<file path="src/rtl/ps2_glyph_rx_if.sv">
// Pin and result bundle for the PS/2 glyph receiver.
// master is the receiver side; slave is the board/pin side.
`timescale 1ns/1ps
interface ps2_glyph_rx_if #(
  parameter int DIGITS = 4
);
  logic                  ps2_clk;
  logic                  ps2_dat;
  logic [7:0]            code;
  logic                  code_valid;
  logic                  parity_err;
  logic                  frame_err;
  logic [7*DIGITS-1:0]   glyph_bus;

  modport master (
    input  ps2_clk, ps2_dat,
    output code, code_valid, parity_err, frame_err, glyph_bus
  );

  modport slave (
    output ps2_clk, ps2_dat,
    input  code, code_valid, parity_err, frame_err, glyph_bus
  );
endinterface

</file>
<file path="src/rtl/ps2_glyph_rx.sv">
// PS/2 device-to-host receiver: frames bytes, drops break/extended codes, and
// shifts the mapped glyphs into an active-low 7-segment message buffer.
`timescale 1ns/1ps
module ps2_glyph_rx #(
  parameter int TIMEOUT_CYCLES = 100000,
  parameter int DIGITS         = 4
) (
  input  logic            clk,
  input  logic            rst_n,
  ps2_glyph_rx_if.master  bus
);
  localparam int GW = 7 * DIGITS;
  localparam int TW = $clog2(TIMEOUT_CYCLES + 1);

  typedef enum logic [1:0] {IDLE, DATA, PARITY, STOP} state_t;

  // Synchronisers idle high so reset release never fakes a falling edge.
  logic clk_s1, clk_s2, clk_s3;
  logic dat_s1, dat_s2;
  logic fall;

  always_ff @(posedge clk or negedge rst_n) begin
    if (!rst_n) begin
      clk_s1 <= 1'b1;
      clk_s2 <= 1'b1;
      clk_s3 <= 1'b1;
      dat_s1 <= 1'b1;
      dat_s2 <= 1'b1;
    end else begin
      clk_s1 <= bus.ps2_clk;
      clk_s2 <= clk_s1;
      clk_s3 <= clk_s2;
      dat_s1 <= bus.ps2_dat;
      dat_s2 <= dat_s1;
    end
  end

  assign fall = clk_s3 & ~clk_s2;

  state_t        state, state_nxt;
  logic [2:0]    bit_cnt, bit_cnt_nxt;
  logic [7:0]    shreg, shreg_nxt;
  logic          par, par_nxt;
  logic [TW-1:0] tmo_cnt, tmo_nxt;
  logic          timeout;
  logic          ev_good_nxt, ev_perr_nxt, ev_ferr_nxt;
  logic          ev_good, ev_perr, ev_ferr;
  logic [7:0]    ev_byte;

  always_ff @(posedge clk or negedge rst_n) begin
    if (!rst_n) begin
      state   <= IDLE;
      bit_cnt <= '0;
      shreg   <= '0;
      par     <= 1'b0;
      tmo_cnt <= '0;
      ev_good <= 1'b0;
      ev_perr <= 1'b0;
      ev_ferr <= 1'b0;
      ev_byte <= '0;
    end else begin
      state   <= state_nxt;
      bit_cnt <= bit_cnt_nxt;
      shreg   <= shreg_nxt;
      par     <= par_nxt;
      tmo_cnt <= tmo_nxt;
      ev_good <= ev_good_nxt;
      ev_perr <= ev_perr_nxt;
      ev_ferr <= ev_ferr_nxt;
      if (ev_good_nxt) ev_byte <= shreg;
    end
  end

  // An edge arriving in the timeout cycle keeps the frame alive.
  assign timeout = (state != IDLE) && !fall && (tmo_cnt == TW'(TIMEOUT_CYCLES));

  always_comb begin
    state_nxt   = state;
    bit_cnt_nxt = bit_cnt;
    shreg_nxt   = shreg;
    par_nxt     = par;
    ev_good_nxt = 1'b0;
    ev_perr_nxt = 1'b0;
    ev_ferr_nxt = 1'b0;
    tmo_nxt     = (fall || state == IDLE) ? '0 : tmo_cnt + TW'(1);

    if (timeout) begin
      state_nxt   = IDLE;
      ev_ferr_nxt = 1'b1;
    end else if (fall) begin
      case (state)
        IDLE: begin
          if (!dat_s2) begin
            state_nxt   = DATA;
            bit_cnt_nxt = '0;
          end else begin
            ev_ferr_nxt = 1'b1;
          end
        end
        DATA: begin
          shreg_nxt   = {dat_s2, shreg[7:1]};
          bit_cnt_nxt = bit_cnt + 3'd1;
          if (bit_cnt == 3'd7) state_nxt = PARITY;
        end
        PARITY: begin
          par_nxt   = dat_s2;
          state_nxt = STOP;
        end
        STOP: begin
          if (dat_s2 && (^{shreg, par})) ev_good_nxt = 1'b1;
          else if (!dat_s2)              ev_ferr_nxt = 1'b1;
          else                           ev_perr_nxt = 1'b1;
          state_nxt = IDLE;
        end
        default: state_nxt = IDLE;
      endcase
    end
  end

  // Returns {hit, glyph}; glyphs are {g,f,e,d,c,b,a}, active-low.
  function automatic logic [7:0] glyph_of(input logic [7:0] c);
    case (c)
      8'h45: glyph_of = {1'b1, 7'h40};
      8'h16: glyph_of = {1'b1, 7'h79};
      8'h1E: glyph_of = {1'b1, 7'h24};
      8'h26: glyph_of = {1'b1, 7'h30};
      8'h25: glyph_of = {1'b1, 7'h19};
      8'h2E: glyph_of = {1'b1, 7'h12};
      8'h36: glyph_of = {1'b1, 7'h02};
      8'h3D: glyph_of = {1'b1, 7'h78};
      8'h3E: glyph_of = {1'b1, 7'h00};
      8'h46: glyph_of = {1'b1, 7'h10};
      8'h1C: glyph_of = {1'b1, 7'h08};
      8'h32: glyph_of = {1'b1, 7'h03};
      8'h21: glyph_of = {1'b1, 7'h46};
      8'h23: glyph_of = {1'b1, 7'h21};
      8'h24: glyph_of = {1'b1, 7'h06};
      8'h2B: glyph_of = {1'b1, 7'h0E};
      8'h33: glyph_of = {1'b1, 7'h09};
      8'h4B: glyph_of = {1'b1, 7'h47};
      8'h44: glyph_of = {1'b1, 7'h40};
      8'h4D: glyph_of = {1'b1, 7'h0C};
      8'h3C: glyph_of = {1'b1, 7'h41};
      default: glyph_of = {1'b0, 7'h7F};
    endcase
  endfunction

  logic [GW-1:0] glyph_q, glyph_nxt;
  logic [7:0]    code_q;
  logic          code_valid_q, parity_err_q, frame_err_q;
  logic          brk, ext, brk_nxt, ext_nxt;
  logic [7:0]    map;

  always_comb begin
    map       = glyph_of(ev_byte);
    glyph_nxt = glyph_q;
    brk_nxt   = brk;
    ext_nxt   = ext;
    if (ev_good) begin
      if (ev_byte == 8'hF0) begin
        brk_nxt = 1'b1;
      end else if (ev_byte == 8'hE0) begin
        ext_nxt = 1'b1;
      end else begin
        if (!brk && !ext) begin
          if (ev_byte == 8'h66)      glyph_nxt = {7'h7F, glyph_q[GW-1:7]};
          else if (ev_byte == 8'h29) glyph_nxt = {glyph_q[GW-8:0], 7'h7F};
          else if (map[7])           glyph_nxt = {glyph_q[GW-8:0], map[6:0]};
        end
        brk_nxt = 1'b0;
        ext_nxt = 1'b0;
      end
    end
  end

  always_ff @(posedge clk or negedge rst_n) begin
    if (!rst_n) begin
      glyph_q      <= '1;
      code_q       <= 8'h00;
      code_valid_q <= 1'b0;
      parity_err_q <= 1'b0;
      frame_err_q  <= 1'b0;
      brk          <= 1'b0;
      ext          <= 1'b0;
    end else begin
      glyph_q      <= glyph_nxt;
      code_valid_q <= ev_good;
      parity_err_q <= ev_perr;
      frame_err_q  <= ev_ferr;
      brk          <= brk_nxt;
      ext          <= ext_nxt;
      if (ev_good) code_q <= ev_byte;
    end
  end

  assign bus.glyph_bus  = glyph_q;
  assign bus.code       = code_q;
  assign bus.code_valid = code_valid_q;
  assign bus.parity_err = parity_err_q;
  assign bus.frame_err  = frame_err_q;
endmodule

</file>
<file path="src/flat_wrapper.sv">
// flat-port wrapper written by rule: the top's interface ports become plain ports
module ps2_glyph_rx_flat 
#(
  parameter int TIMEOUT_CYCLES = 100000,
  parameter int DIGITS         = 4
)
  (clk, rst_n, bus_ps2_clk, bus_ps2_dat, bus_code, bus_code_valid, bus_parity_err, bus_frame_err, bus_glyph_bus);
  ps2_glyph_rx_if #(.DIGITS(DIGITS)) bus_i ();
  input  logic clk;
  input  logic rst_n;
  input wire logic [$bits(bus_i.ps2_clk)-1:0] bus_ps2_clk;
  input wire logic [$bits(bus_i.ps2_dat)-1:0] bus_ps2_dat;
  output wire logic [$bits(bus_i.code)-1:0] bus_code;
  output wire logic [$bits(bus_i.code_valid)-1:0] bus_code_valid;
  output wire logic [$bits(bus_i.parity_err)-1:0] bus_parity_err;
  output wire logic [$bits(bus_i.frame_err)-1:0] bus_frame_err;
  output wire logic [$bits(bus_i.glyph_bus)-1:0] bus_glyph_bus;
  assign bus_i.ps2_clk = bus_ps2_clk;
  assign bus_i.ps2_dat = bus_ps2_dat;
  assign bus_code = bus_i.code;
  assign bus_code_valid = bus_i.code_valid;
  assign bus_parity_err = bus_i.parity_err;
  assign bus_frame_err = bus_i.frame_err;
  assign bus_glyph_bus = bus_i.glyph_bus;
  ps2_glyph_rx #(.TIMEOUT_CYCLES(TIMEOUT_CYCLES), .DIGITS(DIGITS)) u_core (.clk(clk), .rst_n(rst_n), .bus(bus_i));
endmodule
</file>
<file path="config.mk">
export PLATFORM = asap7
export DESIGN_NAME = ps2_glyph_rx_flat
export DESIGN_NICKNAME = d
export VERILOG_FILES = /design/src/rtl/ps2_glyph_rx_if.sv /design/src/rtl/ps2_glyph_rx.sv /design/src/flat_wrapper.sv
export SDC_FILE = /design/constraint.sdc
export NUM_CORES = 1
export LEC_CHECK = 0
export BUFFER_PORTS_ARGS = -buffer_cell BUFx2_ASAP7_75t_R
export CORE_UTILIZATION = 50
export CORNER = TC
export DETAILED_ROUTE_END_ITERATION = 16
export MAX_ROUTING_LAYER = M5
export PLACE_DENSITY = 0.76
export SLEW_MARGIN = 40
export SYNTH_ARGS = -nofsm -noshare
export SYNTH_HDL_FRONTEND = slang
export SYNTH_SLANG_ARGS = --single-unit
</file>
<file path="constraint.sdc">
# times in ps, capacitances in fF
create_clock -name clk -period 370 [get_ports clk]
set_clock_uncertainty 5 [all_clocks]
set_input_delay 18.5 -clock clk [delete_from_list [all_inputs] [get_ports clk]]
set_output_delay 18.5 -clock clk [all_outputs]
set_load 3 [all_outputs]
</file>
<file path="asap7_excerpts/config.mk">
# Some lines of asap7/config.mk
# The design's config.mk overrides what is set with ?=.
export DONT_USE_CELLS          = *x1p*_ASAP7* *xp*_ASAP7*
export DONT_USE_CELLS          += SDF* ICG*
export IO_PLACER_H             ?= M4
export IO_PLACER_V             ?= M5
export MIN_ROUTING_LAYER       ?= M2
export MIN_CLK_ROUTING_LAYER   ?= M4
export MAX_ROUTING_LAYER       ?= M7
</file>
<file path="asap7_excerpts/tech.lef">
# Some lines of asap7/lef/asap7_tech_1x_201209.lef
LAYER M2
  TYPE ROUTING ;
  DIRECTION HORIZONTAL ;
  WIDTH 0.018 ;
  PITCH 0.045 0.036 ;
END M2
LAYER M3
  TYPE ROUTING ;
  DIRECTION VERTICAL ;
  PITCH 0.036 ;
  WIDTH 0.018 ;
END M3
LAYER M4
  TYPE ROUTING ;
  DIRECTION HORIZONTAL ;
  PITCH 0.048 ;
  WIDTH 0.024 ;
END M4
LAYER M5
  TYPE ROUTING ;
  DIRECTION VERTICAL ;
  PITCH 0.048 ;
  WIDTH 0.024 ;
END M5
LAYER M6
  TYPE ROUTING ;
  DIRECTION HORIZONTAL ;
  PITCH 0.064 ;
  WIDTH 0.032 ;
END M6
LAYER M7
  TYPE ROUTING ;
  DIRECTION VERTICAL ;
  PITCH 0.064 ;
  WIDTH 0.032 ;
  TYPE ROUTING ;
  DIRECTION VERTICAL ;
END M7
# Some lines of asap7/lef/asap7sc7p5t_28_R_1x_220121a.lef
SITE asap7sc7p5t
  CLASS CORE ;
  SIZE 0.054 BY 0.270 ;
END asap7sc7p5t
</file>
<file path="asap7_excerpts/setRC.tcl">
# Some lines of asap7/setRC.tcl
# kohm/um and fF/um, for estimates until the routed wires are extracted.
set_layer_rc -layer M2 -resistance 4.62311E-02 -capacitance 1.84542E-01
set_layer_rc -layer M3 -resistance 3.63251E-02 -capacitance 1.53955E-01
set_layer_rc -layer M4 -resistance 2.03083E-02 -capacitance 1.89434E-01
set_layer_rc -layer M5 -resistance 1.93005E-02 -capacitance 1.71593E-01
set_layer_rc -layer M6 -resistance 1.18619E-02 -capacitance 1.76146E-01
set_layer_rc -layer M7 -resistance 1.25311E-02 -capacitance 1.47030E-01
set_wire_rc -signal -resistance 3.23151E-02 -capacitance 1.73323E-01
set_wire_rc -clock -resistance 5.13971E-02 -capacitance 1.44549E-01
</file>
<file path="asap7_excerpts/cells.lib">
/* Excerpt of the cell library that the flow read, with its values unchanged. It holds, for a
   selection of cell families, the type with the most total area after synthesis of run 1. It also
   covers part of the worst setup path after synthesis of run 1. Delay tables are given for some
   arcs of that path, cut to the rows and columns near its slews and loads. Where several tables fit
   an arc's edges, the slowest sets its delay; tables that set no delay on this path are left out.
   All files have the units and conditions of the first. Other cells, attributes and tables are
   omitted. */
/* asap7/lib/NLDM/asap7sc7p5t_OA_RVT_TT_nldm_211120.lib.gz */
library (asap7sc7p5t_OA_RVT_TT_nldm_211120) {
  delay_model : table_lookup;
  capacitive_load_unit (1,ff);
  leakage_power_unit : "1pW";
  time_unit : "1ps";
  voltage_unit : "1V";
  nom_temperature : 25;
  nom_voltage : 0.7;
  operating_conditions (PVT_0P7V_25C) {
    process : 1;
    temperature : 25;
    voltage : 0.7;
  }
  cell (OA21x2_ASAP7_75t_R) {
    area : 0.10206;
    leakage_power () {
      value : 177.822;
    }
    pin (Y) {
      direction : output;
      function : "(A1 * B) + (A2 * B)";
    }
    pin (A1) {
      direction : input;
      capacitance : 0.554684;
    }
    pin (A2) {
      direction : input;
      capacitance : 0.584891;
    }
    pin (B) {
      direction : input;
      capacitance : 0.572654;
    }
  }
}
/* asap7/lib/NLDM/asap7sc7p5t_SEQ_RVT_TT_nldm_220123.lib */
library (asap7sc7p5t_SEQ_RVT_TT_nldm_220123) {
  lu_table_template (delay_template_7x7) {
    variable_1 : input_net_transition;
    variable_2 : total_output_net_capacitance;
  }
  cell (DFFASRHQNx1_ASAP7_75t_R) {
    area : 0.37908;
    leakage_power () {
      value : 288.555;
    }
    pin (QN) {
      direction : output;
      function : "IQN";
      timing () {
        related_pin : "CLK";
        timing_sense : non_unate;
        timing_type : rising_edge;
        cell_fall (delay_template_7x7) {
          index_1 ("5, 10");
          index_2 ("2.88, 5.76");
          values ( \
            "67.2161, 80.6453", \
            "68.9454, 82.3745" \
          );
        }
      }
    }
    pin (CLK) {
      direction : input;
      capacitance : 0.462899;
    }
    pin (D) {
      direction : input;
      capacitance : 0.561679;
    }
    pin (RESETN) {
      direction : input;
      capacitance : 0.73979;
    }
    pin (SETN) {
      direction : input;
      capacitance : 1.07945;
    }
    ff (IQN,IQNN) {
      clear : "!SETN";
      clocked_on : "CLK";
      next_state : "!D";
      preset : "!RESETN";
    }
  }
}
/* asap7/lib/NLDM/asap7sc7p5t_SIMPLE_RVT_TT_nldm_211120.lib.gz */
library (asap7sc7p5t_SIMPLE_RVT_TT_nldm_211120) {
  lu_table_template (delay_template_7x7_x1) {
    variable_1 : input_net_transition;
    variable_2 : total_output_net_capacitance;
  }
  cell (AND2x2_ASAP7_75t_R) {
    area : 0.08748;
    pin (Y) {
      direction : output;
      function : "(A * B)";
      timing () {
        related_pin : "B";
        timing_sense : positive_unate;
        timing_type : combinational;
        cell_rise (delay_template_7x7_x1) {
          index_1 ("5, 10, 20");
          index_2 ("1.44, 2.88");
          values ( \
            "19.3874, 22.9997", \
            "21.042, 24.6474", \
            "24.0901, 27.6689" \
          );
        }
      }
    }
    pin (A) {
      direction : input;
      capacitance : 0.483326;
    }
    pin (B) {
      direction : input;
      capacitance : 0.526322;
    }
  }
  cell (NAND2x1_ASAP7_75t_R) {
    area : 0.08748;
    leakage_power () {
      value : 91.2355;
    }
    pin (Y) {
      direction : output;
      function : "(!A) + (!B)";
    }
    pin (A) {
      direction : input;
      capacitance : 0.990183;
    }
    pin (B) {
      direction : input;
      capacitance : 0.990331;
    }
  }
  cell (OR4x1_ASAP7_75t_R) {
    area : 0.10206;
    pin (Y) {
      direction : output;
      function : "(A) + (B) + (C) + (D)";
      timing () {
        related_pin : "D";
        timing_sense : positive_unate;
        timing_type : combinational;
        cell_fall (delay_template_7x7_x1) {
          index_1 ("20, 40, 80");
          index_2 ("0.72, 1.44, 2.88, 5.76");
          values ( \
            "39.549, 43.6281, 50.2253, 61.2706", \
            "42.9612, 47.0284, 53.5922, 64.6341", \
            "47.8582, 52.0525, 58.8766, 70.0989" \
          );
        }
      }
    }
    pin (A) {
      direction : input;
      capacitance : 0.596175;
    }
    pin (B) {
      direction : input;
      capacitance : 0.551855;
    }
    pin (C) {
      direction : input;
      capacitance : 0.547777;
    }
    pin (D) {
      direction : input;
      capacitance : 0.567232;
    }
  }
  cell (OR5x1_ASAP7_75t_R) {
    area : 0.11664;
    pin (Y) {
      direction : output;
      function : "(A) + (B) + (C) + (D) + (E)";
      timing () {
        related_pin : "E";
        timing_sense : positive_unate;
        timing_type : combinational;
        cell_fall (delay_template_7x7_x1) {
          index_1 ("10, 20, 40, 80");
          index_2 ("1.44, 2.88, 5.76, 11.52");
          values ( \
            "51.051, 58.3369, 70.1981, 90.7104", \
            "52.9409, 60.2208, 72.0801, 92.6114", \
            "56.1852, 63.4548, 75.3126, 95.836", \
            "61.1164, 68.4875, 80.4544, 101.062" \
          );
        }
      }
    }
    pin (A) {
      direction : input;
      capacitance : 0.516661;
    }
    pin (B) {
      direction : input;
      capacitance : 0.469667;
    }
    pin (C) {
      direction : input;
      capacitance : 0.468006;
    }
    pin (D) {
      direction : input;
      capacitance : 0.468636;
    }
    pin (E) {
      direction : input;
      capacitance : 0.505944;
    }
  }
  cell (XNOR2x1_ASAP7_75t_R) {
    area : 0.17496;
    pin (Y) {
      direction : output;
      function : "(A * B) + (!A * !B)";
      timing () {
        related_pin : "B";
        timing_sense : negative_unate;
        timing_type : combinational;
        when : "!A";
        cell_rise (delay_template_7x7_x1) {
          index_1 ("10, 20, 40");
          index_2 ("0.72, 1.44");
          values ( \
            "11.5028, 14.4283", \
            "13.9732, 17.0987", \
            "17.5456, 21.2578" \
          );
        }
      }
    }
    pin (A) {
      direction : input;
      capacitance : 1.51956;
    }
    pin (B) {
      direction : input;
      capacitance : 1.51635;
    }
  }
}
</file>
; Word-level counts from Yosys, hierarchy flattened
; Index checks and enable logic that the tools add are counted.
[op_classes]
n_addsub = 2
n_eq_ne = 34
mux = 29
bitwise_logic = 5
reduce_logical = 22
[op_table]
columns = cell, count
row1 = $pmux 8 s20, 1
row2 = $eq 8x6->1 const B, 14
row3 = $mux 28, 3
row4 = $eq 8x7->1 const B, 6
row5 = $eq 8x5->1 const B, 3
row6 = $add 17x1->17 const B, 1
row7 = $eq 17x17->1 const B, 1
row8 = $mux 17, 1
row9 = $eq 8x8->1 const B, 2
row10 = $mux 1, 16
row11 = $reduce_and 3->1, 3
row12 = $reduce_xor 9->1, 1
row13 = $mux 2, 4
row14 = $pmux 2 s4, 1
row15 = $pmux 3 s2, 1
row16 = $reduce_bool 2->1, 3
row17 = $reduce_and 5->1, 1
row18 = $eq 2x2->1 const B, 2
row19 = $logic_and 1x1->1, 4
row20 = $not 1->1, 4
row21 = $reduce_and 2->1, 2
row22 = $reduce_and 4->1, 1
row23 = $add 3x1->3 const B, 1
row24 = $eq 3x3->1 const B, 1
row25 = 13 further kinds, 15
[word_totals]
register_bits = 88
input_bits = 4
output_inout_bits = 39
word_cells = 113

; Longest topological paths before layout
; Gate-level depths: netlist of run 1.
[depth]
ltp_word = 7
ltp_mapped = 10
ltp_nobuf = 7

; Worst setup path after synthesis of run 1
; OpenSTA, ideal clock, no wires.
[synth_path]
path_kind = register -> register
from = register u_core.tmo_cnt[0]
to = register u_core.tmo_cnt[16]
setup_time_ps = 18.8
arrival_time_ps = 361.2
t_required_ps = 346.2
setup_slack_ps = -15.0
stages_incl_launch_ff = 8
n_path_buf = 0
period_less_slack_ps = 385.0
cell_sequence = DFFASRHQNx1 OR5x1 OR5x1 OR4x1 OR3x1 OR3x1 XNOR2x1 AND2x2
[synth_via]
elab_chain_cells = 2
[synth_lines]
columns = element, line
row1 = "start, declared", ps2_glyph_rx.sv:44  ; logic [TW-1:0] tmo_cnt, tmo_nxt;
row2 = "start signal, assigned", ps2_glyph_rx.sv:66  ; tmo_cnt <= tmo_nxt;
row3 = $add 17x1->17, ps2_glyph_rx.sv:85  ; tmo_nxt = (fall || state == IDLE) ? '0 : tmo_cnt + TW'(1);
row4 = $mux 17, ps2_glyph_rx.sv:85
row5 = via u_core.tmo_nxt[16], ps2_glyph_rx.sv:44
; The timed path passes the listed nets, and every way through them passes these cells.
; A chain may end at the register's enable or synchronous reset.

; Final worst setup path of run 1
[layout_path]
from = register u_core.ev_byte[0]
to = register u_core.glyph_q[6] (netlist: u_core.bus.glyph_bus[6])
[layout_via]
elab_chain_cells = 6
word_cells_on_any_way = 34
cone_classes = eq/ne (25) / mux (4) / bitwise (2) / reduce/logical (3)
[layout_lines]
columns = element, line
row1 = "start, declared", ps2_glyph_rx.sv:48  ; logic [7:0] ev_byte;
row2 = "start signal, assigned", ps2_glyph_rx.sv:70  ; if (ev_good_nxt) ev_byte <= shreg;
row3 = $eq 8x7->1, ps2_glyph_rx.sv:122  ; case (c)
row4 = $reduce_or 2->1 (no line), --
row5 = $pmux 8 s20, ps2_glyph_rx.sv:122
row6 = $mux 28, ps2_glyph_rx.sv:168  ; else if (map[7]) glyph_nxt = {glyph_q[GW-8:0], map[6:0]};
row7 = $mux 28, ps2_glyph_rx.sv:167  ; else if (ev_byte == 8'h29) glyph_nxt = {glyph_q[GW-8:0], 7'h7F};
row8 = $mux 28, ps2_glyph_rx.sv:166  ; if (ev_byte == 8'h66) glyph_nxt = {7'h7F, glyph_q[GW-1:7]};
row9 = "end signal, assigned", ps2_glyph_rx.sv:186  ; glyph_q <= glyph_nxt;
row10 = "end, declared", ps2_glyph_rx.sv:148  ; logic [GW-1:0] glyph_q, glyph_nxt;
; Several ways; a longest one is shown, not always the timed one. The select of a mux whose other input is x is not followed.

; The excerpt's cells in the synthesized netlist of run 1
[synth_cell_usage]
columns = cell, count, total_area_um2
row1 = DFFASRHQNx1, 88, 33.359
row2 = NAND2x1, 43, 3.762
row3 = OA21x2, 34, 3.470
row4 = AND2x2, 14, 1.225
row5 = OR4x1, 8, 0.816
row6 = OR5x1, 2, 0.233
row7 = XNOR2x1, 1, 0.175
row8 = other types (24), 283, 25.150
row9 = total, 473, 68.191

; Worst setup path after synthesis of run 1, arc by arc
; OpenSTA, ideal clock, no wires.
[synth_launch]
path_kind = register -> register
launch_clock_arrival_ps = 0.0
[synth_path_arcs]
columns = cell, arc, edges, input_slew_ps, fanout, load_cap_fF, arc_delay_ps, out_arrival_ps
row1 = DFFASRHQNx1, CLK -> QN, rise -> fall, 0.0, 5, 3.41, 68.0, 68.0
row2 = OR5x1, D -> Y, fall -> fall, 41.5, 5, 3.39, 65.5, 133.5
row3 = OR5x1, E -> Y, fall -> fall, 35.0, 5, 3.17, 63.8, 197.3
row4 = OR4x1, D -> Y, fall -> fall, 33.5, 4, 2.60, 51.2, 248.5
row5 = OR3x1, C -> Y, fall -> fall, 27.1, 4, 2.60, 40.9, 289.4
row6 = OR3x1, C -> Y, fall -> fall, 24.7, 2, 2.06, 38.2, 327.6
row7 = XNOR2x1, B -> Y, fall -> rise, 21.2, 1, 0.53, 13.3, 340.9
row8 = AND2x2, B -> Y, rise -> rise, 14.8, 1, 0.56, 20.3, 361.2
[synth_path_end]
arrival_time_ps = 361.2
t_required_ps = 346.2
setup_slack_ps = -15.0

==> metrics.md, run 1 <==
| Metric | Value |
|---|---|
| CP Class | `reg2reg` |
| Setup ws final | `5.70 ps` |
| Global-route wire length before repair | `2.10 mm` |
| 1st-iter DRT viols | `176` |
| GRT overflow | `0` |
| Vias in the first global route | `4637` |
| Clk slew on worst S/H paths | `26 ps` |
| Fin. max-slew vios | `0` |
| Cells after Synth | `473` |
| Slowest CP cell | `DFFASRHQNx1` |
| Hold Fails Final Rpt | `0` |
| Row cnt | `42` |
| Status | `complete, no violations` |
| Root buffer cell | `BUFx4` |
| Register area share after synthesis | `0.489` |
| Max rail drop VDD | `3.51 mV` |
| Synthesized cell area | `68.2 um2` |
| Antenna-violating nets left | `0` |
| Ant. Diodes | `0` |
| Arrival time at the worst endpoint | `407 ps` |
| Synth-to-Final Area Change | `21.0%` |
| Worst Hold Class | `in2async` |
| PortBufs | `42` |
| Syn avg cell area | `0.144 um2` |
| Worst-path cell chain | `NOR2x1, BUFx3, AO32x1, OR3x1, OR4x1, OA211x2, AOI21x1` |
| Starting Density | `0.518` |
| Final setup violation count | `0` |
| CP Max Fanout | `8` |
| CTS tree | `built` |
| Worst hold slack | `1.81 ps` |
| Tcrit/Tclk final | `0.985` |
| Number of synthesized register bits | `88` |
| Max clock buf depth | `2` |
| CTS buffer count | `9` |
| Tot Pwr | `1.10 mW` |
| Max-slew headroom | `0.534` |
| Nets@finish | `645` |
| Reg2reg end | `u_core.bus.glyph_bus[6]` |
| R2R Path Start | `u_core.ev_byte[0]` |
| DRT Wirelength | `1.27 mm` |
| Wire length on M3 | `705 um` |
| Width of the die | `13.7 um` |
| CP endpoint kind | `flop` |
| Fraction of registers with async set/reset | `1.00` |
| Fraction of layout cells with a size suffix above 1 | `0.305` |
| Maximum capacitance violations | `0` |
| Routed wl M4 | `89 um` |
| TNS Setup | `0 ps` |
| WP data required | `412 ps` |
| Clock latency on the worst-skew pair | `66 ps` |
| Pwr dens | `13300 nW/um2` |
| Wire per inst | `1.74 um` |
| Vias per cell | `6.84` |
| Post-synth cell types | `31` |
| Leakage | `63.8 nW` |
| CP peak stage delay | `87 ps` |
| R2R setup slack | `6 ps` |
| Ports | `43` |
| FF-to-FF path depth | `7` |
| Fin crit period | `364 ps` |
| Routability cong. | `0.613` |
| Ys flop type | `DFFASRHQNx1` |
| Via Count | `4994` |
| Warnings from Yosys | `1` |
| Die area | `187 um2` |
| Worst Tran Pin Value | `149 ps` |
| Startpoint Class | `flop` |
| H-tree lvl count | `3` |
| Core Area | `132 um2` |
| Fmax | `2740 MHz` |
| Die height | `13.7 um` |
| CTS sink cnt | `88` |
| Post-DP HPWL | `917 um` |
| Total track usage | `0.112` |
| DRC | `0` |
| Maximum number of pins on one net before global-route repair | `59` |
| DRT M2 WL | `433 um` |
| Drt pass-1 iters | `4` |
| Setup WS pre-CTS | `4.48 ps` |
| Top sig layer | `M5` |
[what timing repair did]
action,CTS,global route
setup buffers,0,3
endpoints found under the hold margin,28,0
hold buffers,12,0
endpoints found under the setup margin,0,17
gates resized for setup,0,3
[metal layers]
metal	global-route usage	up-vias
M7	-	-
M6	-	0
M5	0.0289	0
M4	0.0165	54
M3	0.190	283
M2	0.184	2786
M1	-	1871
[metrics by stage]
stage	cell area (um2)	cells	utilization
CTS	82.0	726	0.623
detailed placement	79.3	698	0.602
global route	82.5	730	0.627
floorplan	72.0	560	-
finish	82.5	730	0.627
global placement	79.3	698	0.602
[registers in the layout, indices dropped and copies added (netlist names), 2 cells and up]
register / cells
u_core.bit_cnt: 3
u_core.bus.code: 8
u_core.bus.glyph_bus: 28
u_core.ev_byte: 8
u_core.shreg: 8
u_core.state: 2
u_core.tmo_cnt: 17
[where the power goes]
group	switching [mW]	internal [mW]
clock network	0.102	0.0632
logic	0.276	0.268
registers	0.0676	0.323
[worst max-delay path, delay by kind of cell (launching register included)]
kind | cells | cell delay (ps)
AO/OA/AOI/OAI | 3 | 90
flip-flops | 1 | 87
AND/OR/NAND/NOR | 3 | 134
buffers and inverters | 1 | 28
[synthesized netlist by cell type, types with 2 or more instances]
library cell  count  area [um2]
DFFASRHQNx1      88        33.4
INVx1            67        2.93
NAND2x1          43        3.76
AO21x1           34        2.97
OA21x2           34        3.47
AND3x1           31        2.71
BUFx2            24        1.75
OA211x2          17        1.98
AND4x1           16        1.63
OR3x1            16        1.40
AND2x2           14        1.22
AOI21x1          13        1.52
AO32x1           10        1.17
OAI21x1          10        1.17
NOR2x1            9       0.787
XNOR2x2           9        1.44
OR4x1             8       0.816
OR2x2             5       0.437
AO22x1            4       0.525
AND5x1            3       0.350
AOI22x1           3       0.437
NAND3x1           3       0.481
XOR2x2            3       0.481
OR5x1             2       0.233
[cell type report]
type                            instances  area, um2
Tie cell                               88       3.85
Multi-Input combinational cell        294       30.4
Tap cell                               84       2.45
Sequential cell                        88       33.4
Clock buffer                           11       1.17
Clock inverter                          5      0.685
Inverter                               67       2.93
Fill cell                             697       49.1
Timing Repair Buffer                   93       7.71
[placed cells by master (no fill, tap or decap), drive strengths merged, types with 2 or more instances in the layout]
master,count
AOI22,3
OA31,2
OAI21,10
OA211,17
NAND2,43
TIEHI,88
AND3,31
OR4,8
XNOR2,10
AO32,10
NOR2,9
NAND3,3
OR5,2
INV,71
AOI21,13
DFFASRHQN,88
AND5,3
AO22,4
OR3,16
XOR2,3
BUF,104
AND4,16
OR2,5
AO21,34
OA21,34
AND2,14
[worst max-delay path by stage]
| stage | start | to | slack (ps) | cells past startpoint |
|---|---|---|---|---|
| after floorplan | u_core.tmo_cnt[2] | u_core.tmo_cnt[16] | -5 | 7 |
| after global placement | u_core.ev_byte[3] | u_core.bus.glyph_bus[5] | 9 | 7 |
| after detailed placement | u_core.ev_byte[3] | u_core.bus.glyph_bus[6] | 4 | 7 |
| after CTS | u_core.ev_byte[2] | u_core.bus.glyph_bus[18] | 3 | 7 |
| after global routing | u_core.ev_byte[0] | u_core.bus.glyph_bus[6] | -0.0002 | 7 |
| final | u_core.ev_byte[0] | u_core.bus.glyph_bus[6] | 6 | 7 |
[kinds of logic (layout without fill, tap and decap cells)]
| family | count (synthesis) | in the layout | synth area share |
|---|---|---|---|
| and+or+nand+nor | 151 | 151 | 0.205 |
| other | 1 | 88 | 0.000641 |
| xor gates and xnor gates | 13 | 13 | 0.0308 |
| AOI/OAI and AO/OA | 129 | 130 | 0.205 |
| buffers and inverters | 91 | 176 | 0.0686 |
| DFF | 88 | 88 | 0.489 |
Power figures use the tool's default switching activity.
==> run 2, diff against run 1 <==
- PLACE_DENSITY: 0.76 -> 0.73
- clock period: 370 -> 350 ps (I/O delays scaled with it)
==> run 2 against run 1 <==
Compared with the run above: clock-buffer cell count down 1; non-clock buffer count is 24 higher; critical path depth increased by 1; setup slack got worse by 12 ps; utilization grew 2.5 points; worst hold slack improved by 6.9 ps; combinational power increased by 14%; first-iteration DRC count shrank 24%; register-to-register slack lost 12 ps; highest routed layer unchanged; the run now ends with negative setup slack unresolved; wire length rose by 6.1%; die area did not move; critical path type unchanged.
==> metrics.md, run 2 (synthesis gave the netlist of run 1 again) <==
| Metric | Value |
|---|---|
| DRC | `0` |
| Post-DP HPWL | `954 um` |
| Pwr dens | `14100 nW/um2` |
| Placement Cell Area | `81.1 um2` |
| DRT M2 WL | `474 um` |
| Root buffer cell | `BUFx4` |
| PortBufs | `42` |
| Worst Hold Class | `in2reg` |
| Antenna-violating nets left | `0` |
| Fin. max-slew vios | `0` |
| DRT Wirelength | `1.35 mm` |
| Fin crit period | `356 ps` |
| Routability cong. | `0.593` |
| Final setup violation count | `7` |
| Row cnt | `42` |
| Max reg flops | `28` |
| Arrival time at the worst endpoint | `400 ps` |
| Via Count | `5040` |
| Wire length on M3 | `739 um` |
| Nets@finish | `669` |
| Top sig layer | `M5` |
| Layout Utilization | `0.652` |
| Slowest CP cell | `DFFASRHQNx1` |
| Layout Cells excl Fill | `754` |
| GRT overflow | `0` |
| RSZ-0062 raised after global routing | `yes` |
| Setup ws final | `-5.99 ps` |
| Fin area | `85.8 um2` |
| Vias per cell | `6.68` |
| CTS buffer count | `9` |
| Maximum number of pins on one net before global-route repair | `38` |
| Tcrit/Tclk final | `1.02` |
| Die height | `13.7 um` |
| 1st-iter DRT viols | `133` |
| Most frequent cells in the layout | `DFFASRHQNx1, TIEHIx1, INVx1` |
| Ant. Diodes | `0` |
| Critical path buffers and inverters | `1` |
| Clock latency on the worst-skew pair | `67 ps` |
| Starting Density | `0.518` |
| H-tree lvl count | `3` |
| TNS Setup | `-29.8 ps` |
| Startpoint Class | `flop` |
| CTS tree | `built` |
| Total track usage | `0.119` |
| CTS sink cnt | `88` |
| Hold Fails Final Rpt | `0` |
| Cell family with most CP delay | `simple AND/OR/NAND/NOR gates` |
| Maximum capacitance violations | `0` |
| Routed wl M4 | `94 um` |
| Tot Pwr | `1.21 mW` |
| Drt pass-1 iters | `4` |
| Max rail drop VDD | `4.42 mV` |
| Wire per inst | `1.79 um` |
| Failing checks | `negative setup slack` |
| Die area | `187 um2` |
| CP Class | `reg2reg` |
| # fillers | `690` |
| Vias in the first global route | `4614` |
| Status | `complete, but fails checks` |
| Synth-to-Final Area Change | `25.9%` |
| WP data required | `394 ps` |
| Worst-path cell chain | `BUFx6f, AND2x4, OA21x2, AO32x1, OR3x1, OR4x1, OA211x2, AOI21x1` |
| DP Cell Count | `712` |
| CP peak stage delay | `77 ps` |
| Ports | `43` |
| Width of the die | `13.7 um` |
| Core Area | `132 um2` |
| Max clock buf depth | `2` |
| Fmax | `2810 MHz` |
| Leakage | `68.9 nW` |
| CP endpoint kind | `flop` |
| Global-route wire length before repair | `2.18 mm` |
| Clk slew on worst S/H paths | `30 ps` |
| Fraction of layout cells with a size suffix above 1 | `0.337` |
| CP Max Fanout | `7` |
| Worst Tran Pin Value | `106 ps` |
| Max-slew headroom | `0.670` |
[run 2: changes by cell type in the layout (fill, tap and decap cells not counted), moves of 2 or more]
cell	delta
INVx4	-2
INVx2	+3
CKINVDCx5p33	+2
AO22x2	-2
BUFx6f	+2
AND4x1	-2
BUFx16f	+2
AO22x1	+2
INVx1	-3
BUFx3	+19
AND4x2	+2
[run 2: final timing paths]
kind                       slack, ps                       end  cells after the start               from
hold / removal                     9             u_core.clk_s1                      5        bus_ps2_clk
min in group asynchronous         17        u_core.bus.code[0]                      6              rst_n
max in group asynchronous        198  u_core.bus.glyph_bus[22]                      8              rst_n
setup / recovery                  -6   u_core.bus.glyph_bus[6]                      8  u_core.ev_byte[1]
hold reg to reg                   38             u_core.dat_s2                      1      u_core.dat_s1
setup reg to reg                  -6   u_core.bus.glyph_bus[6]                      8  u_core.ev_byte[1]
[run 2: power by group]
group / internal [mW] / switching, mW / total [mW] / leakage, nW
Sequential: 0.341 / 0.0650 / 0.406 / 13.9
Clock: 0.0708 / 0.119 / 0.189 / 2.24
Combinational: 0.310 / 0.308 / 0.618 / 52.8
Total: 0.721 / 0.492 / 1.21 / 68.9
[run 2: cell type report]
cell class | instances | area [um2] | share of cell area
well taps | 84 | 2.45 | 0.0285
clock buffers | 10 | 1.12 | 0.0131
tie cells | 88 | 3.85 | 0.0448
clock inverters | 6 | 1.30 | 0.0151
repair buffers | 117 | 10.3 | 0.120
multi-input cells | 294 | 30.5 | 0.355
inverters | 67 | 2.97 | 0.0346
flip-flops and latches | 88 | 33.4 | 0.389
[run 2: through the flow]
stage                     hold WS [ps]  worst slack [ps]
after floorplan                  -14.2             -25.3
after global placement            17.9             -2.80
after detailed placement          12.0             -8.49
after CTS                        0.643             -3.55
after global routing              4.84             -10.9
final                             8.72             -5.99
[run 2: repair_timing]
item,CTS,global route
endpoints found under the setup margin,24,26
hold buffers,12,1
gates cloned,1,0
setup buffers,5,7
pin swaps,8,8
resized for setup,1,3
endpoints found under the hold margin,75,1
[run 2: tightest hold or removal path, cell delays in order]
cell	delay, ps
BUFx2	15
BUFx2	17
BUFx2	17
BUFx2	17
BUFx2	17
[run 2: per-layer routing]
metal,vias up,track usage
M1,1920,-
M2,2804,0.197
M3,272,0.201
M4,44,0.0168
M5,0,0.0302
M6,0,-
M7,-,-
==> run 3, diff against run 2 <==
- PLACE_DENSITY: 0.73 -> 0.76
- clock period: 350 -> 296 ps (I/O delays scaled with it)
==> run 3 against run 2 <==
Compared with the run above: combinational power rose by 38%; via count rose by 6.3%; clock-buffer cell count did not move; worst hold slack got worse by 2.0 ps; fmax rose by 1.7%; setup slack got worse by 48 ps; the flow still finishes with violations (negative setup slack); wire length rose by 5.1%; final cell count rose by 6.2%; total power rose by 28%; first-iteration DRC count rose by 9.8%; critical path depth rose by 1; largest cell class unchanged.
==> metrics.md, run 3 (synthesis gave the netlist of run 1 again) <==
| Metric | Value |
|---|---|
| Status | `complete, but fails checks` |
| Failing checks | `negative setup slack` |
| Placement Cell Area | `84.2 um2` |
| CTS sink cnt | `88` |
| Worst Hold Class | `in2reg` |
| PortBufs | `42` |
| Root buffer cell | `BUFx4` |
| Layout Utilization | `0.685` |
| Fin. max-slew vios | `0` |
| Ports | `43` |
| Arrival time at the worst endpoint | `409 ps` |
| # fillers | `662` |
| Synth-to-Final Area Change | `32.3%` |
| DRT Wirelength | `1.42 mm` |
| Leakage | `76.5 nW` |
| Reg2reg end | `u_core.bus.glyph_bus[8]` |
| CP endpoint kind | `flop` |
| Core Area | `132 um2` |
| R2R setup slack | `-54 ps` |
| Starting Density | `0.518` |
| Seq. cell area | `33.4 um2` |
| Row cnt | `42` |
| Wire length on M3 | `799 um` |
| Die height | `13.7 um` |
| Ant. Diodes | `0` |
| Area of the multi-input gates | `30.9 um2` |
| Max-slew headroom | `0.592` |
| Width of the die | `13.7 um` |
| Max clock buf depth | `2` |
| Hold Crit Depth | `5` |
| Startpoint Class | `flop` |
| Post-DP HPWL | `979 um` |
| Setup ws final | `-54.1 ps` |
| Via Count | `5358` |
| Most frequent cells in the layout | `BUFx3, DFFASRHQNx1, TIEHIx1` |
| Setup WS pre-CTS | `-61.5 ps` |
| Clock latency on the worst-skew pair | `68 ps` |
| Nets@finish | `716` |
| CTS buffer count | `9` |
| Pwr dens | `17200 nW/um2` |
| Antenna-violating nets left | `0` |
| Final setup violation count | `39` |
| 1st-iter DRT viols | `146` |
| Routed wl M4 | `105 um` |
| H-tree lvl count | `3` |
| Routability cong. | `0.623` |
| FF-to-FF path depth | `9` |
| TNS Setup | `-1494 ps` |
| DRC | `0` |
| Total track usage | `0.128` |
| R2R Path Start | `u_core.ev_byte[3]` |
| Maximum number of pins on one net before global-route repair | `32` |
| Max rail drop VDD | `5.57 mV` |
| GRT overflow | `0` |
| Drt pass-1 iters | `4` |
| Vias per cell | `6.69` |
| Commonest non-fill, non-tap cell in the layout | `BUFx3` |
| CTS tree | `built` |
| Top sig layer | `M5` |
| Maximum capacitance violations | `0` |
| Worst hold endpoint | `u_core.clk_s1` |
| Max reg flops | `28` |
| Fraction of layout cells with a size suffix above 1 | `0.386` |
| WP data required | `355 ps` |
| Layout Cells excl Fill | `801` |
| Vias in the first global route | `5053` |
| Tot Pwr | `1.55 mW` |
| Min-delay src | `bus_ps2_clk` |
| Worst hold slack | `6.70 ps` |
| Clk slew on worst S/H paths | `32 ps` |
| DP Cell Count | `751` |
| Fmax | `2860 MHz` |
| Fin crit period | `350 ps` |
| DRT M2 WL | `476 um` |
| Worst Tran Pin Value | `130 ps` |
| Tcrit/Tclk final | `1.18` |
| Fin area | `90.2 um2` |
| Die area | `187 um2` |
| RSZ-0062 raised after global routing | `yes` |
| CP Max Fanout | `10` |
| Hold Fails Final Rpt | `0` |
| Wire per inst | `1.77 um` |
| CP Class | `reg2reg` |
| Global-route wire length before repair | `2.34 mm` |
==> run 3: changes by cell type in the layout (fill, tap and decap cells not counted), sizes merged <==
cell / previous run / this run
BUF: 127 / 172
CKINVDC: 3 / 4
INV: 70 / 69
NOR2: 9 / 11
==> run 3: layout make-up <==
cell class,count,share of cell area
Tie cell,88,0.0427
Tap cell,84,0.0272
Clock buffer,10,0.0124
Inverter,67,0.0331
Clock inverter,6,0.0170
Timing Repair Buffer,162,0.155
Multi-Input combinational cell,296,0.343
Sequential cell,88,0.370
==> run 3: what timing repair did <==
item | 4_1_cts | 5_1_grt
resized for setup | 11 | 3
hold buffers | 12 | 0
pin swaps | 17 | 7
setup buffers | 10 | 7
cloned | 4 | 1
endpoints found under the hold margin | 28 | 0
setup endpoints to repair | 41 | 41
==> run 3: worst max-delay path by stage <==
| stage | slack, ps | from | end |
|---|---|---|---|
| global placement | -52 | u_core.ev_byte[0] | u_core.bus.glyph_bus[5] |
| global route | -58 | u_core.ev_byte[3] | u_core.bus.glyph_bus[6] |
| detailed placement | -62 | u_core.ev_byte[0] | u_core.bus.glyph_bus[6] |
| floorplan | -79 | u_core.tmo_cnt[2] | u_core.tmo_cnt[16] |
| finish | -54 | u_core.ev_byte[3] | u_core.bus.glyph_bus[8] |
| CTS | -51 | u_core.ev_byte[3] | u_core.bus.glyph_bus[6] |
==> run 3: routing by layer <==
metal  vias to the layer above  GRT usage
M1                        2017          -
M2                        2983      0.206
M3                         311      0.223
M4                          47     0.0181
M5                           0     0.0266
M6                           0          -
M7                           -          -
==> run 3: worst max-delay path, cell delays in order (launching register included) <==
cell and delay (ps):
DFFASRHQNx1 72, BUFx6f 25, NOR2x1 13, AND3x2 25
AO22x1 30, OR4x1 45, BUFx3 25, OA31x2 38
OA211x2 44, AO21x1 24
==> run 3: report_power, final <==
group	switching (mW)	internal, mW
registers	0.0690	0.403
clock network	0.140	0.0843
logic	0.425	0.429
total	0.634	0.916
